## src/rtl/simon_pkg.sv

```systemverilog
// Shared definitions for the Simon game sequencer.
//   state_t     : top-level game phase encoding
//   ROUND_W     : width of the play FSM round count
//   TMR_W       : width of the tick timers and the inactivity counter
//   DEF_LIVES   : default number of misses allowed per game
//   rounds_done : rounds completed when the play FSM reports a round number
package simon_pkg;

  localparam int ROUND_W   = 4;
  localparam int TMR_W     = 8;
  localparam int DEF_LIVES = 3;

  typedef enum logic [2:0] {
    IDLE    = 3'd0,
    LOAD    = 3'd1,
    PLAY    = 3'd2,
    PENALTY = 3'd3,
    WIN     = 3'd4,
    OVER    = 3'd5
  } state_t;

  // The play FSM reports the round it is on, so the completed count is one
  // less. Round 0 (FSM not yet started) counts as nothing completed.
  function automatic logic [ROUND_W-1:0] rounds_done(input logic [ROUND_W-1:0] r);
    return (r == '0) ? '0 : r - 1'b1;
  endfunction

endpackage

```

## src/rtl/simon_game_ctrl_if.sv

```systemverilog
// Link between the game sequencer, the sequence loader and the play FSM.
//   master : sequencer side (drives loader_start, fsm_hold, start_play)
//   slave  : loader / play FSM side (drives loader_done, fsm_error,
//            fsm_round, btn_valid)
interface simon_game_ctrl_if;
  import simon_pkg::*;

  logic               loader_start;
  logic               loader_done;
  logic               fsm_error;
  logic [ROUND_W-1:0] fsm_round;
  logic               btn_valid;
  logic               fsm_hold;
  logic               start_play;

  modport master (
    output loader_start, fsm_hold, start_play,
    input  loader_done, fsm_error, fsm_round, btn_valid
  );

  modport slave (
    input  loader_start, fsm_hold, start_play,
    output loader_done, fsm_error, fsm_round, btn_valid
  );

endinterface

```

## src/rtl/simon_tick_timer.sv

```systemverilog
// Loadable tick down-counter.
//   clk_tick : game tick clock
//   reset    : asynchronous, active-high
//   load     : load the counter with value (wins over en)
//   value    : interval length in ticks
//   en       : count down one per tick while nonzero
//   expired  : high during the last tick of the loaded interval, so the
//              owning state can leave on the edge that ends it
module simon_tick_timer
  import simon_pkg::*;
#(
  parameter int W = TMR_W
) (
  input  logic         clk_tick,
  input  logic         reset,
  input  logic         load,
  input  logic [W-1:0] value,
  input  logic         en,
  output logic         expired
);

  logic [W-1:0] cnt;

  always_ff @(posedge clk_tick or posedge reset) begin
    if (reset)                  cnt <= '0;
    else if (load)              cnt <= value;
    else if (en && cnt != '0)   cnt <= cnt - 1'b1;
  end

  assign expired = (cnt <= W'(1));

endmodule

```

## src/rtl/simon_game_ctrl.sv

```systemverilog
// Top-level Simon game sequencer, clocked by the ~1 Hz tick.
//   clk_tick, reset : tick clock, asynchronous active-high reset
//   start_btn       : synchronized start level (rising edge starts a game)
//   bus (master)    : loader_start/loader_done to the sequence loader;
//                     fsm_hold/start_play to, fsm_error/fsm_round/btn_valid
//                     from the play FSM
//   lives           : remaining lives
//   win_led         : game won
//   game_over       : lives exhausted or load fault
//   load_fault      : loader did not finish within LOAD_TMO ticks
//   best_score      : best completed round count since reset
module simon_game_ctrl
  import simon_pkg::*;
#(
  parameter int N             = 10,
  parameter int LIVES         = DEF_LIVES,
  parameter int TIMEOUT_TICKS = 8,
  parameter int PENALTY_TICKS = 3,
  parameter int LOAD_TMO      = 32
) (
  input  logic               clk_tick,
  input  logic               reset,
  input  logic               start_btn,
  simon_game_ctrl_if.master  bus,
  output logic [1:0]         lives,
  output logic               win_led,
  output logic               game_over,
  output logic               load_fault,
  output logic [ROUND_W-1:0] best_score
);

  localparam logic [ROUND_W-1:0] WIN_ROUND  = ROUND_W'(N + 1);
  localparam logic [1:0]         LIVES_INIT = 2'(LIVES);
  localparam logic [TMR_W-1:0]   LOAD_V     = TMR_W'(LOAD_TMO);
  localparam logic [TMR_W-1:0]   PEN_V      = TMR_W'(PENALTY_TICKS);
  localparam logic [TMR_W:0]     TO_V       = (TMR_W+1)'(TIMEOUT_TICKS);

  state_t             state, state_nx;
  logic               start_q, err_q;
  logic [ROUND_W-1:0] round_q;
  logic [TMR_W-1:0]   idle_cnt, idle_nx, idle_inc;
  logic [TMR_W:0]     idle_thr;
  logic               start_edge, err_edge, idle_clr, timeout, miss;
  logic [ROUND_W-1:0] best_up;

  logic               hold_q, play_q, ld_start_q;
  logic               ld_start_nx, win_nx, over_nx, fault_nx;
  logic [1:0]         lives_nx;
  logic [ROUND_W-1:0] best_nx;

  logic               tmr_load, tmr_en, tmr_expired;
  logic [TMR_W-1:0]   tmr_val;

  // Load timeout and penalty never overlap, so one timer serves both.
  simon_tick_timer #(.W(TMR_W)) u_tmr (
    .clk_tick (clk_tick),
    .reset    (reset),
    .load     (tmr_load),
    .value    (tmr_val),
    .en       (tmr_en),
    .expired  (tmr_expired)
  );

  assign tmr_en     = (state == LOAD) || (state == PENALTY);
  assign start_edge = start_btn & ~start_q;
  assign err_edge   = bus.fsm_error & ~err_q;

  // Inactivity: any press or round advance restarts the count. The limit
  // grows with the round number to leave room for sequence playback.
  assign idle_clr = bus.btn_valid || (bus.fsm_round != round_q);
  assign idle_inc = (idle_cnt == '1) ? idle_cnt : idle_cnt + 1'b1;
  assign idle_thr = {{(TMR_W+1-ROUND_W){1'b0}}, bus.fsm_round} + TO_V;
  assign timeout  = !idle_clr && ({1'b0, idle_inc} >= idle_thr);
  assign miss     = err_edge || timeout;

  assign best_up = (rounds_done(bus.fsm_round) > best_score) ?
                   rounds_done(bus.fsm_round) : best_score;

  always_comb begin
    state_nx    = state;
    lives_nx    = lives;
    win_nx      = win_led;
    over_nx     = game_over;
    fault_nx    = load_fault;
    best_nx     = best_score;
    ld_start_nx = 1'b0;
    tmr_load    = 1'b0;
    tmr_val     = LOAD_V;
    idle_nx     = '0;
    case (state)
      IDLE, WIN, OVER: begin
        if (start_edge) begin
          state_nx    = LOAD;
          ld_start_nx = 1'b1;
          lives_nx    = LIVES_INIT;
          win_nx      = 1'b0;
          over_nx     = 1'b0;
          fault_nx    = 1'b0;
          tmr_load    = 1'b1;
          tmr_val     = LOAD_V;
        end
      end
      LOAD: begin
        if (bus.loader_done) begin
          state_nx = PLAY;
        end else if (tmr_expired) begin
          state_nx = OVER;
          fault_nx = 1'b1;
          over_nx  = 1'b1;
        end
      end
      PLAY: begin
        idle_nx = idle_clr ? '0 : idle_inc;
        // A miss outranks a win landing on the same tick.
        if (miss) begin
          best_nx  = best_up;
          lives_nx = lives - 2'd1;
          if (lives == 2'd1) begin
            state_nx = OVER;
            over_nx  = 1'b1;
          end else begin
            state_nx = PENALTY;
            tmr_load = 1'b1;
            tmr_val  = PEN_V;
          end
        end else if (bus.fsm_round == WIN_ROUND) begin
          state_nx = WIN;
          win_nx   = 1'b1;
          best_nx  = best_up;
        end
      end
      PENALTY: begin
        if (tmr_expired) state_nx = PLAY;
      end
      default: state_nx = IDLE;
    endcase
  end

  always_ff @(posedge clk_tick or posedge reset) begin
    if (reset) begin
      state      <= IDLE;
      start_q    <= 1'b0;
      err_q      <= 1'b0;
      round_q    <= '0;
      idle_cnt   <= '0;
      hold_q     <= 1'b1;
      play_q     <= 1'b0;
      ld_start_q <= 1'b0;
      lives      <= 2'd0;
      win_led    <= 1'b0;
      game_over  <= 1'b0;
      load_fault <= 1'b0;
      best_score <= '0;
    end else begin
      state      <= state_nx;
      start_q    <= start_btn;
      err_q      <= bus.fsm_error;
      round_q    <= bus.fsm_round;
      idle_cnt   <= idle_nx;
      // Hold comes off a flop driven by the next state, so it rises on the
      // very edge that leaves PLAY and never glitches.
      hold_q     <= (state_nx != PLAY);
      play_q     <= (state_nx == PLAY);
      ld_start_q <= ld_start_nx;
      lives      <= lives_nx;
      win_led    <= win_nx;
      game_over  <= over_nx;
      load_fault <= fault_nx;
      best_score <= best_nx;
    end
  end

  assign bus.fsm_hold     = hold_q;
  assign bus.start_play   = play_q;
  assign bus.loader_start = ld_start_q;

endmodule

```

## src/flat_wrapper.sv

```systemverilog
// flat-port wrapper written by rule: the top's interface ports become plain ports
module simon_game_ctrl_flat import simon_pkg::*;
#(
  parameter int N             = 10,
  parameter int LIVES         = DEF_LIVES,
  parameter int TIMEOUT_TICKS = 8,
  parameter int PENALTY_TICKS = 3,
  parameter int LOAD_TMO      = 32
)
  (clk_tick, reset, start_btn, lives, win_led, game_over, load_fault, best_score, bus_loader_start, bus_fsm_hold, bus_start_play, bus_loader_done, bus_fsm_error, bus_fsm_round, bus_btn_valid);
  simon_game_ctrl_if bus_i ();
  input  logic clk_tick;
  input  logic reset;
  input  logic start_btn;
  output logic [1:0] lives;
  output logic win_led;
  output logic game_over;
  output logic load_fault;
  output logic [ROUND_W-1:0] best_score;
  output wire logic [$bits(bus_i.loader_start)-1:0] bus_loader_start;
  output wire logic [$bits(bus_i.fsm_hold)-1:0] bus_fsm_hold;
  output wire logic [$bits(bus_i.start_play)-1:0] bus_start_play;
  input wire logic [$bits(bus_i.loader_done)-1:0] bus_loader_done;
  input wire logic [$bits(bus_i.fsm_error)-1:0] bus_fsm_error;
  input wire logic [$bits(bus_i.fsm_round)-1:0] bus_fsm_round;
  input wire logic [$bits(bus_i.btn_valid)-1:0] bus_btn_valid;
  assign bus_loader_start = bus_i.loader_start;
  assign bus_fsm_hold = bus_i.fsm_hold;
  assign bus_start_play = bus_i.start_play;
  assign bus_i.loader_done = bus_loader_done;
  assign bus_i.fsm_error = bus_fsm_error;
  assign bus_i.fsm_round = bus_fsm_round;
  assign bus_i.btn_valid = bus_btn_valid;
  simon_game_ctrl #(.N(N), .LIVES(LIVES), .TIMEOUT_TICKS(TIMEOUT_TICKS), .PENALTY_TICKS(PENALTY_TICKS), .LOAD_TMO(LOAD_TMO)) u_core (.clk_tick(clk_tick), .reset(reset), .start_btn(start_btn), .bus(bus_i), .lives(lives), .win_led(win_led), .game_over(game_over), .load_fault(load_fault), .best_score(best_score));
endmodule
```

## config.mk

```make
export PLATFORM = ihp-sg13g2
export DESIGN_NAME = simon_game_ctrl_flat
export DESIGN_NICKNAME = d
export VERILOG_FILES = /design/src/rtl/simon_pkg.sv /design/src/rtl/simon_game_ctrl_if.sv /design/src/rtl/simon_tick_timer.sv /design/src/rtl/simon_game_ctrl.sv /design/src/flat_wrapper.sv
export SDC_FILE = /design/constraint.sdc
export NUM_CORES = 1
export LEC_CHECK = 0
export BUFFER_PORTS_ARGS = -buffer_cell sg13g2_buf_2
export CORE_MARGIN = 18
export CORE_UTILIZATION = 40
export CTS_BUF_LIST = sg13g2_buf_2
export DETAILED_ROUTE_END_ITERATION = 10
export GPL_TIMING_DRIVEN = 0
export PLACE_DENSITY = 0.56
export SLEW_MARGIN = 20
export SYNTH_ARGS = -nofsm -noshare
export SYNTH_HDL_FRONTEND = slang
export SYNTH_SLANG_ARGS = --single-unit
```

## constraint.sdc

```tcl
create_clock -name clk_tick -period 1.88 [get_ports clk_tick]
set_input_delay 0.282 -clock clk_tick [delete_from_list [all_inputs] [get_ports clk_tick]]
set_output_delay 0.282 -clock clk_tick [all_outputs]
set_load 0.05 [all_outputs]
```

# After elaboration in Yosys (flattened, before gate mapping)
# Index checks and enable logic that the tools add are counted.
classes:
  n_eq_ne: 18
  bitwise_logic: 4
  n_reduce_logical: 20
  n_lt_le_gt_ge: 3
  n_mux: 38
  n_addsub: 5
ops:
  columns: ["cell", "count"]
  rows:
  - ["2-to-1 mux 8 bit", 7]
  - ["2-to-1 mux 3 bit", 7]
  - ["2-to-1 mux 4 bit", 4]
  - ["case mux 3 bit (4 select lines)", 1]
  - ["2-to-1 mux 1 bit", 11]
  - ["inequality test 2 x 1 -> 1 bit (second input constant)", 5]
  - ["equality test 3 x 2 -> 1 bit (second input constant)", 3]
  - ["greater-or-equal comparator 8 x 9 -> 1 bit", 1]
  - ["adder 8 x 1 -> 8 bit (second input constant)", 1]
  - ["equality test 8 bit (second input constant)", 1]
  - ["<= comparator 8 x 1 -> 1 bit (second input constant)", 1]
  - ["AND reduction 4 bit", 2]
  - ["nonzero test 2 bit", 4]
  - ["nonzero test 8 bit", 1]
  - ["subtractor 8 x 1 -> 8 bit (second input constant)", 1]
  - ["equality test 3 bit (second input constant)", 2]
  - ["2-to-1 mux 6 bit", 1]
  - ["case mux 1 bit (2 select lines)", 3]
  - ["AND reduction 6 bit", 1]
  - ["adder 4 x 4 -> 5 bit (second input constant)", 1]
  - ["equality test 4 bit (second input constant)", 1]
  - ["greater-than comparator 4 bit", 1]
  - ["zero test 4 bit", 1]
  - ["2-to-1 mux 2 bit", 2]
  - ["19 further kinds", 25]
word_totals:
  register_bits: 37
  in_bits: 10
  output_inout_bits: 12
  elab_cells: 102

# Depth between registers and ports, before layout
# Gate-level depths: netlist of the first run.
logic_depth:
  ltp_word: 8
  mapped_depth: 8
  mapped_depth_nobuf: 6

# Cells and area by module
# A second synthesis of the first run with hierarchy kept.
hier_totals:
  cells_unflattened: 232
  area_unflattened_um2: 3784.7
by_module_without_submodules:
  columns: ["mod", "cells_per_inst", "seq_area_each_um2", "n_inst", "area_each_um2"]
  rows:
  - ["simon_game_ctrl", 183, 1420.7, 1, 2942.9]
  - ["simon_tick_timer", 49, 391.9, 1, 841.8]

# Least setup slack after synthesis of the first run
# No wires, ideal clock.
synth_path:
  path_type: "input to register"
  from: "in bus_fsm_round[2]"
  to: "reg u_core.best_score[1]"
  setup_time_ns: 0.124
  path_slack_ns: 0.354
  required_time_ns: 1.756
  n_path_buf: 2
  arrival_time_ns: 1.402
  path_stages: 8
  cell_sequence: "buf_8 nor3_2 nand4_1 o21ai_1 a221oi_1 buf_4 a221oi_1 mux2_1"
synth_via:
  elab_chain_cells: 7
  elab_cells_between_ends: 17
  cone_classes: "add/sub: 2; order compare: 2; eq/ne: 2; mux: 4; reduce/logical: 7"
synth_lines:
  columns: ["element", "line_no", "rtl"]
  rows:
  - ["start: declaration", "flat_wrapper.sv:25", "input wire logic [$bits(bus_i.fsm_round)-1:0] bus_fsm_round;"]
  - ["branches (longest 7 deep; another with greater-or-equal comparator 8 x 9 -> 1 bit)", null, null]
  - ["end signal: assignment", "simon_game_ctrl.sv:169", "best_score <= best_nx;"]
  - ["end: declaration", "simon_game_ctrl.sv:29", "output logic [ROUND_W-1:0] best_score"]
# Several ways; the timed one is not identified. The select of a mux whose other input is x is not followed.
# A chain may end at the register's enable or synchronous reset.

# Final worst setup path of the first run
layout_path:
  from: "in bus_fsm_round[0]"
  to: "reg u_core.best_score[2]"
# The elaborated chain is that of the path after synthesis.

==> out/results.md, run 1 <==
• finished, final reports clean — outcome
• 16,900 µm² — floorplan die area
• 9.80 mm — global-route wire length before repair
• 24.9% — area share of and/or/nand/nor cells after synthesis
• 0 — count of final hold-check violations
• input pin — kind of start point of the critical path
• 1.61 ns — minimum clock period after layout
• in2reg — critical setup path kind
• 84.1% — max_slew headroom
• 3.70% — xor and xnor fraction of the mapped netlist area
• 0 — post-CTS resize count
• 22 — number of placed I/O pins
• buf_2 — root buffer cell
• 0 ns — post-route setup TNS
• 21 — total of buffers placed on input and output ports
• 4 — Pre-antenna DRT Iters
• 5.17% — GRT Total Usage
• 0.400 ns — slew at the pin closest to its max-slew limit
• 0.0101 ns — maximum clock skew at final layout
• 1 — worst hold stages
• 3800 µm² — placement-stage cell area
• bus_fsm_error — launch instance of the worst min-delay path
• 210 — number of instances in the synthesized netlist
• 0 — number of max-cap violations
• no — RSZ-0062 raised after global routing
• 10.4% — synth-to-layout area growth
• 37 — Sink Count
• 0 — max-fanout violation count
• 0.488 — RePlAce Congestion
• 1,619 — number of global-route vias before repair
• 0 — count of unresolved DRC violations after routing
• 9 — clock buffers created by TritonCTS
• 3 — number of levels in the clock H-tree
• 1.75 ns — critical path arrival
• 41.5% — starting density of the core
• 37 — number of synthesized register bits
• 0 — number of max-slew violations in the final report
• in2reg — path class of the lowest-slack min-delay path
• 23.8 µm — average wire per cell in the routed design
• 164 — number of violations reported at the end of detailed-routing iteration 0
• 0 — antenna cell count
• 0.25 ns — insertion delay of the later-clocked pin in the worst-skew pair
• 0.621 GHz — maximum operating frequency
• 6.07 mV — worst voltage drop across the vdd grid
• 302 nW — Leakage Power
• 0 — initial antenna violation count
• 4.48 mm — DP HPWL
• u_core.best_score[2] — reg2reg end
• 0 — DRT antenna net count
• u_core.err_q — worst-case hold path end point
• 6.37 — via density per instance
• 13.8% — fraction of final layout cells with drive strength greater than 1
• simple AND/OR/NAND/NOR gates — largest family of logic cells by synthesized area
• 0 — post-CTS setup buffers
• 51.4% — sequential element share of the synthesized area
• 45.9% — post-layout util
• 16.8 µm² — syn avg cell area
• dfrbpq_1 — biggest area consumer among synthesized cells
• flop — Worst Setup End Kind
• 7 — Register-to-Register Path Depth
• 0 — setup-violating endpoint count in the final report
• 8490 µm² — Core Area
• 0 — num tapcells
• 1,617 — vias post-DR
• 0.06 ns — Clock Pin Slew Worst Setup and Hold Paths
• 130 µm — Die X
• 0.33 ns — R2R Setup Slk
• 24 — Site Rows
• 263 — net count reported at finish
• 220 — synthesized net count
• 0 — leftover overflow at the end of global routing
• built — CTS tree
• u_core.idle_cnt[0] — source of the worst register-to-register timing path
• 524 — filler instances
• 2.57% — multiplexer share of the synthesized area
• 85.7% — final critical-path share of the clock period
• dfrbpq_1, o21ai_1, nor2_1 — cell types with the largest area share after synthesis
• 3530 µm² — Post-Synthesis Cell Area
• 1 — number of warnings issued by yosys
• 30 — distinct cell type count of the synthesized netlist
• 51.4% — fraction of synthesized cell area taken by the top area cell type
• 9 — pin count of the biggest net entering global routing
• 3900 µm² — Non-Filler Cell Area, Final
• 2.02 ns — data required time of the worst path
• 6.05 mm — total wirelength of the detailed-routed design
• 0 — quantity of hold-fixing buffers added after cts
• 8 — top fanout value on the critical path
• 609 nW/µm² — areal power density over the cells
• 2 — CTS Buffer Depth
• 130 µm — DIE HEIGHT
• 13.1% — fraction of the mapped netlist area in compound gates
==> power breakdown <==
part | switching, mW | internal [mW]
Sequential | 0.0963 | 1.32
Clock | 0.175 | 0.0989
Combinational | 0.414 | 0.266
==> synth_stat cells (all sizes together) <==
cell,number
a21o,4
a21oi,13
a221oi,5
a22oi,2
and2,3
and3,1
and4,3
buf,6
dfrbpq,37
inv,15
mux2,5
nand2,10
nand2b,4
nand3,8
nand3b,5
nand4,2
nor2,17
nor2b,11
nor3,15
nor4,4
o21ai,22
or2,2
or3,4
or4,3
xnor2,6
xor2,3
==> metrics by stage <==
step / hold WS [ns] / setup WS [ns] / power [mW] / instances
6_report: 0.117 / 0.269 / 2.37 / 254
4_1_cts: 0.105 / 0.263 / 2.39 / 254
5_1_grt: 0.0806 / 0.182 / 2.50 / 254
2_1_floorplan: 0.257 / 0.354 / 1.93 / 210
3_5_place_dp: 0.272 / -0.0109 / 2.12 / 242
3_3_place_gp: 0.271 / 0.0634 / 2.10 / 231
==> worst max-delay path by stage <==
stage / from / endpoint / slack, ns / cells past startpoint
2_1_floorplan: bus_fsm_round[2] / u_core.best_score[1] / 0.35 / 8
5_1_grt: bus_fsm_round[0] / u_core.best_score[2] / 0.18 / 9
3_5_place_dp: bus_fsm_round[0] / u_core.best_score[2] / -0.01 / 9
4_1_cts: bus_fsm_round[0] / u_core.best_score[2] / 0.26 / 9
3_3_place_gp: bus_fsm_round[2] / u_core.best_score[2] / 0.06 / 9
6_report: bus_fsm_round[0] / u_core.best_score[2] / 0.27 / 9
==> flip-flops by register name, indices dropped and copies added (netlist names) <==
name / count
u_core.game_over: 1
u_core.idle_cnt: 8
u_core.bus.fsm_hold: 1
u_core.win_led: 1
u_core.start_q: 1
u_core.bus.start_play: 1
u_core.u_tmr.cnt: 8
u_core.bus.loader_start: 1
u_core.round_q: 4
u_core.load_fault: 1
u_core.err_q: 1
u_core.state: 3
u_core.best_score: 4
u_core.lives: 2
==> logic make-up after synthesis <==
| group | Yosys count |
|---|---|
| AOI/OAI and AO/OA | 46 |
| xor gates and xnor gates | 9 |
| buffers and inverters | 21 |
| DFF | 37 |
| muxes | 5 |
| and+or+nand+nor | 92 |
==> area by class of cell <==
type | instances | area [µm²] | share of cell area [%]
repair buffers | 32 | 270 | 6.94
clock buffers | 9 | 81.6 | 2.10
inverters | 15 | 81.6 | 2.10
plain buffers | 6 | 68.9 | 1.77
clock inverters | 3 | 16.3 | 0.419
multi-input cells | 152 | 1560 | 40.1
flip-flops and latches | 37 | 1810 | 46.5
==> placed cells by master, fill, tap and decap left out, types with 4 or more instances in the layout <==
master / netlist / final
a21o_1: 4 / 4
a21oi_1: 13 / 13
a221oi_1: 5 / 5
buf_1: 3 / 14
buf_2: 1 / 31
dfrbpq_1: 37 / 37
inv_1: 15 / 18
mux2_1: 5 / 5
nand2_1: 10 / 10
nand2b_1: 4 / 4
nand3_1: 8 / 8
nand3b_1: 5 / 5
nor2_1: 17 / 17
nor2b_1: 11 / 11
nor3_1: 13 / 13
nor4_1: 4 / 4
o21ai_1: 22 / 22
or3_1: 4 / 4
xnor2_1: 6 / 6
==> critical path, stage by stage <==
cell,delay (ns)
buf_2,0.06
buf_1,0.15
nor3_2,0.17
nand4_1,0.14
o21ai_1,0.11
a221oi_1,0.10
buf_4,0.12
a221oi_1,0.37
mux2_1,0.24
==> per-layer routing <==
layer	up-vias	track usage, %	wire length [µm]
Metal1	860	-	-
Metal5	-	0	0
Metal2	719	14.0	3330
Metal4	0	0	173
Metal3	38	7.49	2540
Power figures use the tool's default switching activity.
==> run 2, diff against run 1 <==
CORE_UTILIZATION = 42   (was 40)
PLACE_DENSITY = 0.58   (was 0.56)
clock period = 1.9 ns   (was 1.88 ns; I/O delays follow)
==> out/results.md, run 2 (synthesis gave the netlist of run 1 again) <==
• finished, final reports clean — outcome
• 0 — DRT antenna net count, unchanged
• 128 µm — Die X, -1.7%
• 0.392 ns — slew at the pin closest to its max-slew limit, -0.00739 ns
• 10.6% — synth-to-layout area growth
• 243 — post-placement cell count, +0.41%
• a221oi_1 — most frequent cell on the critical path
• 3.54 mV — worst voltage drop across the vdd grid, -42%
• 1 — worst hold stages, unchanged
• 7 — Register-to-Register Path Depth, unchanged
• 57 µm — wire length on Metal4, -67%
• 1560 µm² — total area of multi-input combinational cells, unchanged
• 0 — count of final hold-check violations, unchanged
• 16,300 µm² — floorplan die area, -3.5%
• 8270 µm² — Core Area, -2.6%
• 2.35 mW — overall power consumption, -1.1%
• 37 — Sink Count, unchanged
• input pin — kind of start point of the critical path
• 0.36 ns — delay of the slowest critical-path stage, about the same
• dfrbpq_1 — most common cell after layout, fill and taps aside
• 3900 µm² — Non-Filler Cell Area, Final, +0.19%
• 76 — number of violations reported at the end of detailed-routing iteration 0, -54%
• 264 — net count reported at finish, +0.38%
• 0 — antenna cell count, unchanged
• 0 — setup-violating endpoint count in the final report, unchanged
• 2.04 ns — data required time of the worst path, +0.02 ns
• 1,580 — vias post-DR, -2.3%
• 4.41 mm — DP HPWL, -1.5%
• compound AO/OA/AOI/OAI gates — crit-path leading delay family
• 0 — quantity of hold-fixing buffers added after cts, unchanged
• 0.623 GHz — maximum operating frequency
• 9 — total number of cells along the worst setup path, unchanged
• 2.49 mm — Metal3 routed wirelength, -2.2%
• 255 — number of standard cells in the final layout excluding fillers, +0.39%
• 1.75 ns — critical path arrival, about the same
• 5.50% — GRT Total Usage, +0.34 points
• dfrbpq_1, buf_2, o21ai_1 — leading cell types in the layout, fill and taps excluded
• 8 — top fanout value on the critical path, unchanged
• in2reg — critical setup path kind
• 128 µm — DIE HEIGHT, -1.7%
• 24 — Site Rows, unchanged
• no — RSZ-0062 raised after global routing
• 3 — WP buf/inv, unchanged
• a221oi_1 — Critical Path Slowest Stage Cell
• 9 — clock buffers created by TritonCTS, unchanged
• 9.62 mm — global-route wire length before repair, -1.8%
• 0 — num tapcells, unchanged
• 0 — number of max-slew violations in the final report, unchanged
• 0.06 ns — Clock Pin Slew Worst Setup and Hold Paths, about the same
• 2 — CTS Buffer Depth, unchanged
• 42.6% — starting density of the core, +1.1 points
• 3 — number of levels in the clock H-tree, unchanged
• 0 — number of max-cap violations, unchanged
• 84.4% — max_slew headroom, +0.29 points
• 3800 µm² — placement-stage cell area, +0.19%
• 0 — post-CTS setup buffers, unchanged
• 13.7% — fraction of final layout cells with drive strength greater than 1, -0.054 points
• built — CTS tree
• 0 — max-fanout violation count, unchanged
• 22 — number of placed I/O pins, unchanged
• buf_2 — root buffer cell
• 0 — initial antenna violation count, unchanged
• 4 — Pre-antenna DRT Iters, unchanged
• 0.120 ns — WHS, +0.00217 ns
• 1.60 ns — minimum clock period after layout
• 23.1 µm — average wire per cell in the routed design, -2.9%
• u_core.idle_cnt: 8 flops, u_core.u_tmr.cnt: 8 flops — registers with the most flip-flops
• 0.25 ns — insertion delay of the later-clocked pin in the worst-skew pair, about the same
• in2reg — path class of the lowest-slack min-delay path
• 0.451 — RePlAce Congestion, -7.6%
• 0 — post-CTS resize count, unchanged
• buf_2 > buf_1 > nor3_2 > nand4_1 > o21ai_1 > a221oi_1 > buf_4 > a221oi_1 > mux2_1 — ordered cell list for the critical path
• flop — Worst Setup End Kind
• 9 — pin count of the biggest net entering global routing, unchanged
• 601 nW/µm² — areal power density over the cells, -1.2%
• 0.00764 ns — maximum clock skew at final layout, -0.00248 ns
• 0 — leftover overflow at the end of global routing, unchanged
• 0 — count of unresolved DRC violations after routing, unchanged
• 1,609 — number of global-route vias before repair, -0.62%
• 505 — filler instances, -3.6%
• 84.5% — final critical-path share of the clock period
• 286 nW — Leakage Power, -5.1%
• 5.89 mm — total wirelength of the detailed-routed design, -2.5%
• 1810 µm² — area of all sequential standard cells, unchanged
• 21 — total of buffers placed on input and output ports, unchanged
• 0 ns — post-route setup TNS, unchanged
• 3.35 mm — Metal2 wire length, +0.51%
• 6.20 — via density per instance, -2.7%
run 2: through the flow:
step	util [%]	worst slack [ns]
2_1_floorplan	-	0.371
3_3_place_gp	44.9	0.120
3_5_place_dp	46.0	0.0395
4_1_cts	47.2	0.323
5_1_grt	47.2	0.190
6_report	47.2	0.295
run 2: path summary, 6_finish.rpt:
check | startpoint | to | slack [ns]
max in group asynchronous | reset | u_core.u_tmr.cnt[5] | 1.09
min in group asynchronous | reset | u_core.lives[1] | 0.40
hold / removal | start_btn | u_core.start_q | 0.12
setup reg to reg | u_core.idle_cnt[0] | u_core.best_score[1] | 0.37
setup / recovery | bus_fsm_round[0] | u_core.best_score[1] | 0.30
hold reg to reg | u_core.u_tmr.cnt[7] | u_core.u_tmr.cnt[7] | 0.28
run 2: report_power, final:
group	switching (mW)	internal [mW]	total (mW)
Combinational	0.405	0.263	0.668
Clock	0.176	0.0979	0.274
Sequential	0.0970	1.31	1.41
run 2: final cells by class:
class,count,share of cell area [%]
Timing Repair Buffer,33,7.11
Buffer,6,1.77
Clock inverter,3,0.418
Inverter,15,2.09
Clock buffer,9,2.09
Multi-Input combinational cell,152,40.1
Sequential cell,37,46.4
run 2: per-layer routing:
| metal | part of all wire [%] | up-vias | track usage [%] |
|---|---|---|---|
| Metal3 | 42 | 15 | 8.43 |
| Metal1 | - | 862 | - |
| Metal4 | 0.97 | 0 | 0 |
| Metal5 | 0 | - | 0 |
| Metal2 | 57 | 703 | 14.3 |
==> run 3, diff against run 2 <==
PLACE_DENSITY = 0.61   (was 0.58)
clock period = 1.4 ns   (was 1.9 ns; I/O delays follow)
==> out/results.md, run 3 (synthesis gave the netlist of run 1 again) <==
• finished, final reports clean — outcome
• 48.6% — post-layout util, +1.4 points
• 3 — WP buf/inv, unchanged
• 0.06 ns — Clock Pin Slew Worst Setup and Hold Paths, about the same
• 128 µm — DIE HEIGHT, unchanged
• dfrbpq_2 — Critical Path Slowest Stage Cell
• 1.54 ns — data required time of the worst path, -0.50 ns
• buf_2 — root buffer cell
• 4 — Pre-antenna DRT Iters, unchanged
• 0.0505 ns — WHS, -0.0690 ns
• 3800 µm² — placement-stage cell area, -0.19%
• 0 — num tapcells, unchanged
• 506 — filler instances, +0.20%
• 10.2 mm — global-route wire length before repair, +5.7%
• in2reg — path class of the lowest-slack min-delay path
• bus_fsm_error — launch instance of the worst min-delay path
• 1,615 — vias post-DR, +2.2%
• 3.20 mW — overall power consumption, +36%
• 0 — number of max-slew violations in the final report, unchanged
• 23.3 µm — average wire per cell in the routed design, +1.0%
• 2 — CTS Buffer Depth, unchanged
• 16,300 µm² — floorplan die area, unchanged
• 0 — initial antenna violation count, unchanged
• 6.14 — via density per instance, -0.89%
• 0.347 ns — slew at the pin closest to its max-slew limit, -0.0457 ns
• built — CTS tree
• 6.14 mm — total wirelength of the detailed-routed design, +4.2%
• 1.50 ns — critical path arrival, -0.25 ns
• 794 nW/µm² — areal power density over the cells, +32%
• 0 — setup-violating endpoint count in the final report, unchanged
• 0.737 GHz — maximum operating frequency
• 86.2% — max_slew headroom, +1.8 points
• 0 — number of max-cap violations, unchanged
• 6 — top fanout value on the critical path, -2
• 96.9% — final critical-path share of the clock period
• 128 µm — Die X, unchanged
• buf_2, dfrbpq_1, o21ai_1 — leading cell types in the layout, fill and taps excluded
• u_core.idle_cnt: 8 flops, u_core.u_tmr.cnt: 8 flops — registers with the most flip-flops
• 0.25 ns — insertion delay of the later-clocked pin in the worst-skew pair, about the same
• u_core.idle_cnt[1] — critical path startpoint
• 0.455 — RePlAce Congestion, +0.91%
• yes — RSZ-0062 raised after global routing
• 0 — count of final hold-check violations, unchanged
• 0 — antenna cell count, unchanged
• 0.00431 ns — maximum clock skew at final layout, -0.00333 ns
• 8270 µm² — Core Area, unchanged
• 9 — pin count of the biggest net entering global routing, unchanged
• 0 — leftover overflow at the end of global routing, unchanged
• 280 nW — Leakage Power, -2.1%
• 5.67% — GRT Total Usage, +0.17 points
• 4.50 mm — DP HPWL, +2.0%
• 0 — count of unresolved DRC violations after routing, unchanged
• 272 — net count reported at finish, +3.0%
• 17.5% — fraction of final layout cells with drive strength greater than 1, +3.8 points
• buf_2 — most common cell after layout, fill and taps aside
• 42.6% — starting density of the core, unchanged
• 4020 µm² — Non-Filler Cell Area, Final, +3.1%
• 1,652 — number of global-route vias before repair, +2.7%
• 0 — max-fanout violation count, unchanged
• 24 — Site Rows, unchanged
• 21 — total of buffers placed on input and output ports, unchanged
• 0 — DRT antenna net count, unchanged
• reg2reg — critical setup path kind
• 3 — number of levels in the clock H-tree, unchanged
• 4.47 mV — worst voltage drop across the vdd grid, +27%
• 107 — number of violations reported at the end of detailed-routing iteration 0, +41%
• 0.21 ns — delay of the slowest critical-path stage, -0.15 ns
• 14.0% — synth-to-layout area growth
• 22 — number of placed I/O pins, unchanged
• compound AO/OA/AOI/OAI gates — crit-path leading delay family
• u_core.idle_cnt[1] — source of the worst register-to-register timing path
• 1.36 ns — minimum clock period after layout
• a221oi_1 — most frequent cell on the critical path
• 9 — clock buffers created by TritonCTS, unchanged
• 37 — Sink Count, unchanged
• flop — kind of start point of the critical path
• buf_1 > and4_1 > a22oi_1 > o21ai_1 > a221oi_1 > buf_4 > a221oi_1 > buf_2 > mux2_1 — ordered cell list for the critical path
• flop — Worst Setup End Kind
run 3: cell count changes in the layout (fill, tap and decap cells not counted), sizes merged:
cell,change
buf,+7
dlygate4sd3,+1
run 3: final timing paths:
kind / end / slack [ns] / depth (start not counted)
max: u_core.best_score[1] / 0.04 / 9
min: u_core.err_q / 0.05 / 1
max reg2reg: u_core.best_score[1] / 0.04 / 9
min reg2reg: u_core.u_tmr.cnt[7] / 0.30 / 2
max in group asynchronous: u_core.u_tmr.cnt[7] / 0.66 / 4
min in group asynchronous: u_core.win_led / 0.44 / 3
run 3: report_power, final:
group	switching (mW)	internal, mW
combinational	0.557	0.362
sequential	0.130	1.78
clock	0.237	0.133
run 3: timing repair:
item                                   4_1_cts  5_1_grt
endpoints found under the hold margin        0        1
gates resized for setup                      3        9
hold buffers                                 0        1
pin swaps                                    1        5
setup buffers                                1        7
setup endpoints to repair                    5       15
run 3: worst register-to-register path: cells and delay by family, from the launching register on:
| kind | cells | stage delay [ns] |
|---|---|---|
| compound gates | 4 | 0.36 |
| buf+inv | 3 | 0.33 |
| flops | 1 | 0.21 |
| simple gates | 1 | 0.17 |
| mux | 1 | 0.17 |
run 3: final cells by class:
cell class	count	area (µm²)	area share, %
multi-input combinational	152	1590	39.5
buffer	6	68.9	1.71
clock buffer	9	81.6	2.03
timing repair buffer	41	368	9.16
inverter	15	81.6	2.03
clock inverter	3	16.3	0.406
sequential	37	1820	45.2
run 3: metal layers:
layer	up-vias	routed length, µm	global-route usage, %	part of all wire [%]
Metal3	23	2500	8.25	41
Metal1	875	-	-	-
Metal2	717	3510	15.3	57
Metal4	0	128	0	2.1
Metal5	-	0	0	0
run 3: through the flow:
stage | instances | setup slack (ns) | TNS [ns]
final | 263 | 0.0433 | 0
after global routing | 263 | -0.0616 | -0.414
after CTS | 255 | 0.0139 | 0
after detailed placement | 242 | -0.343 | -4.81
after global placement | 231 | -0.251 | -1.90
after floorplan | 210 | 0.00152 | 0
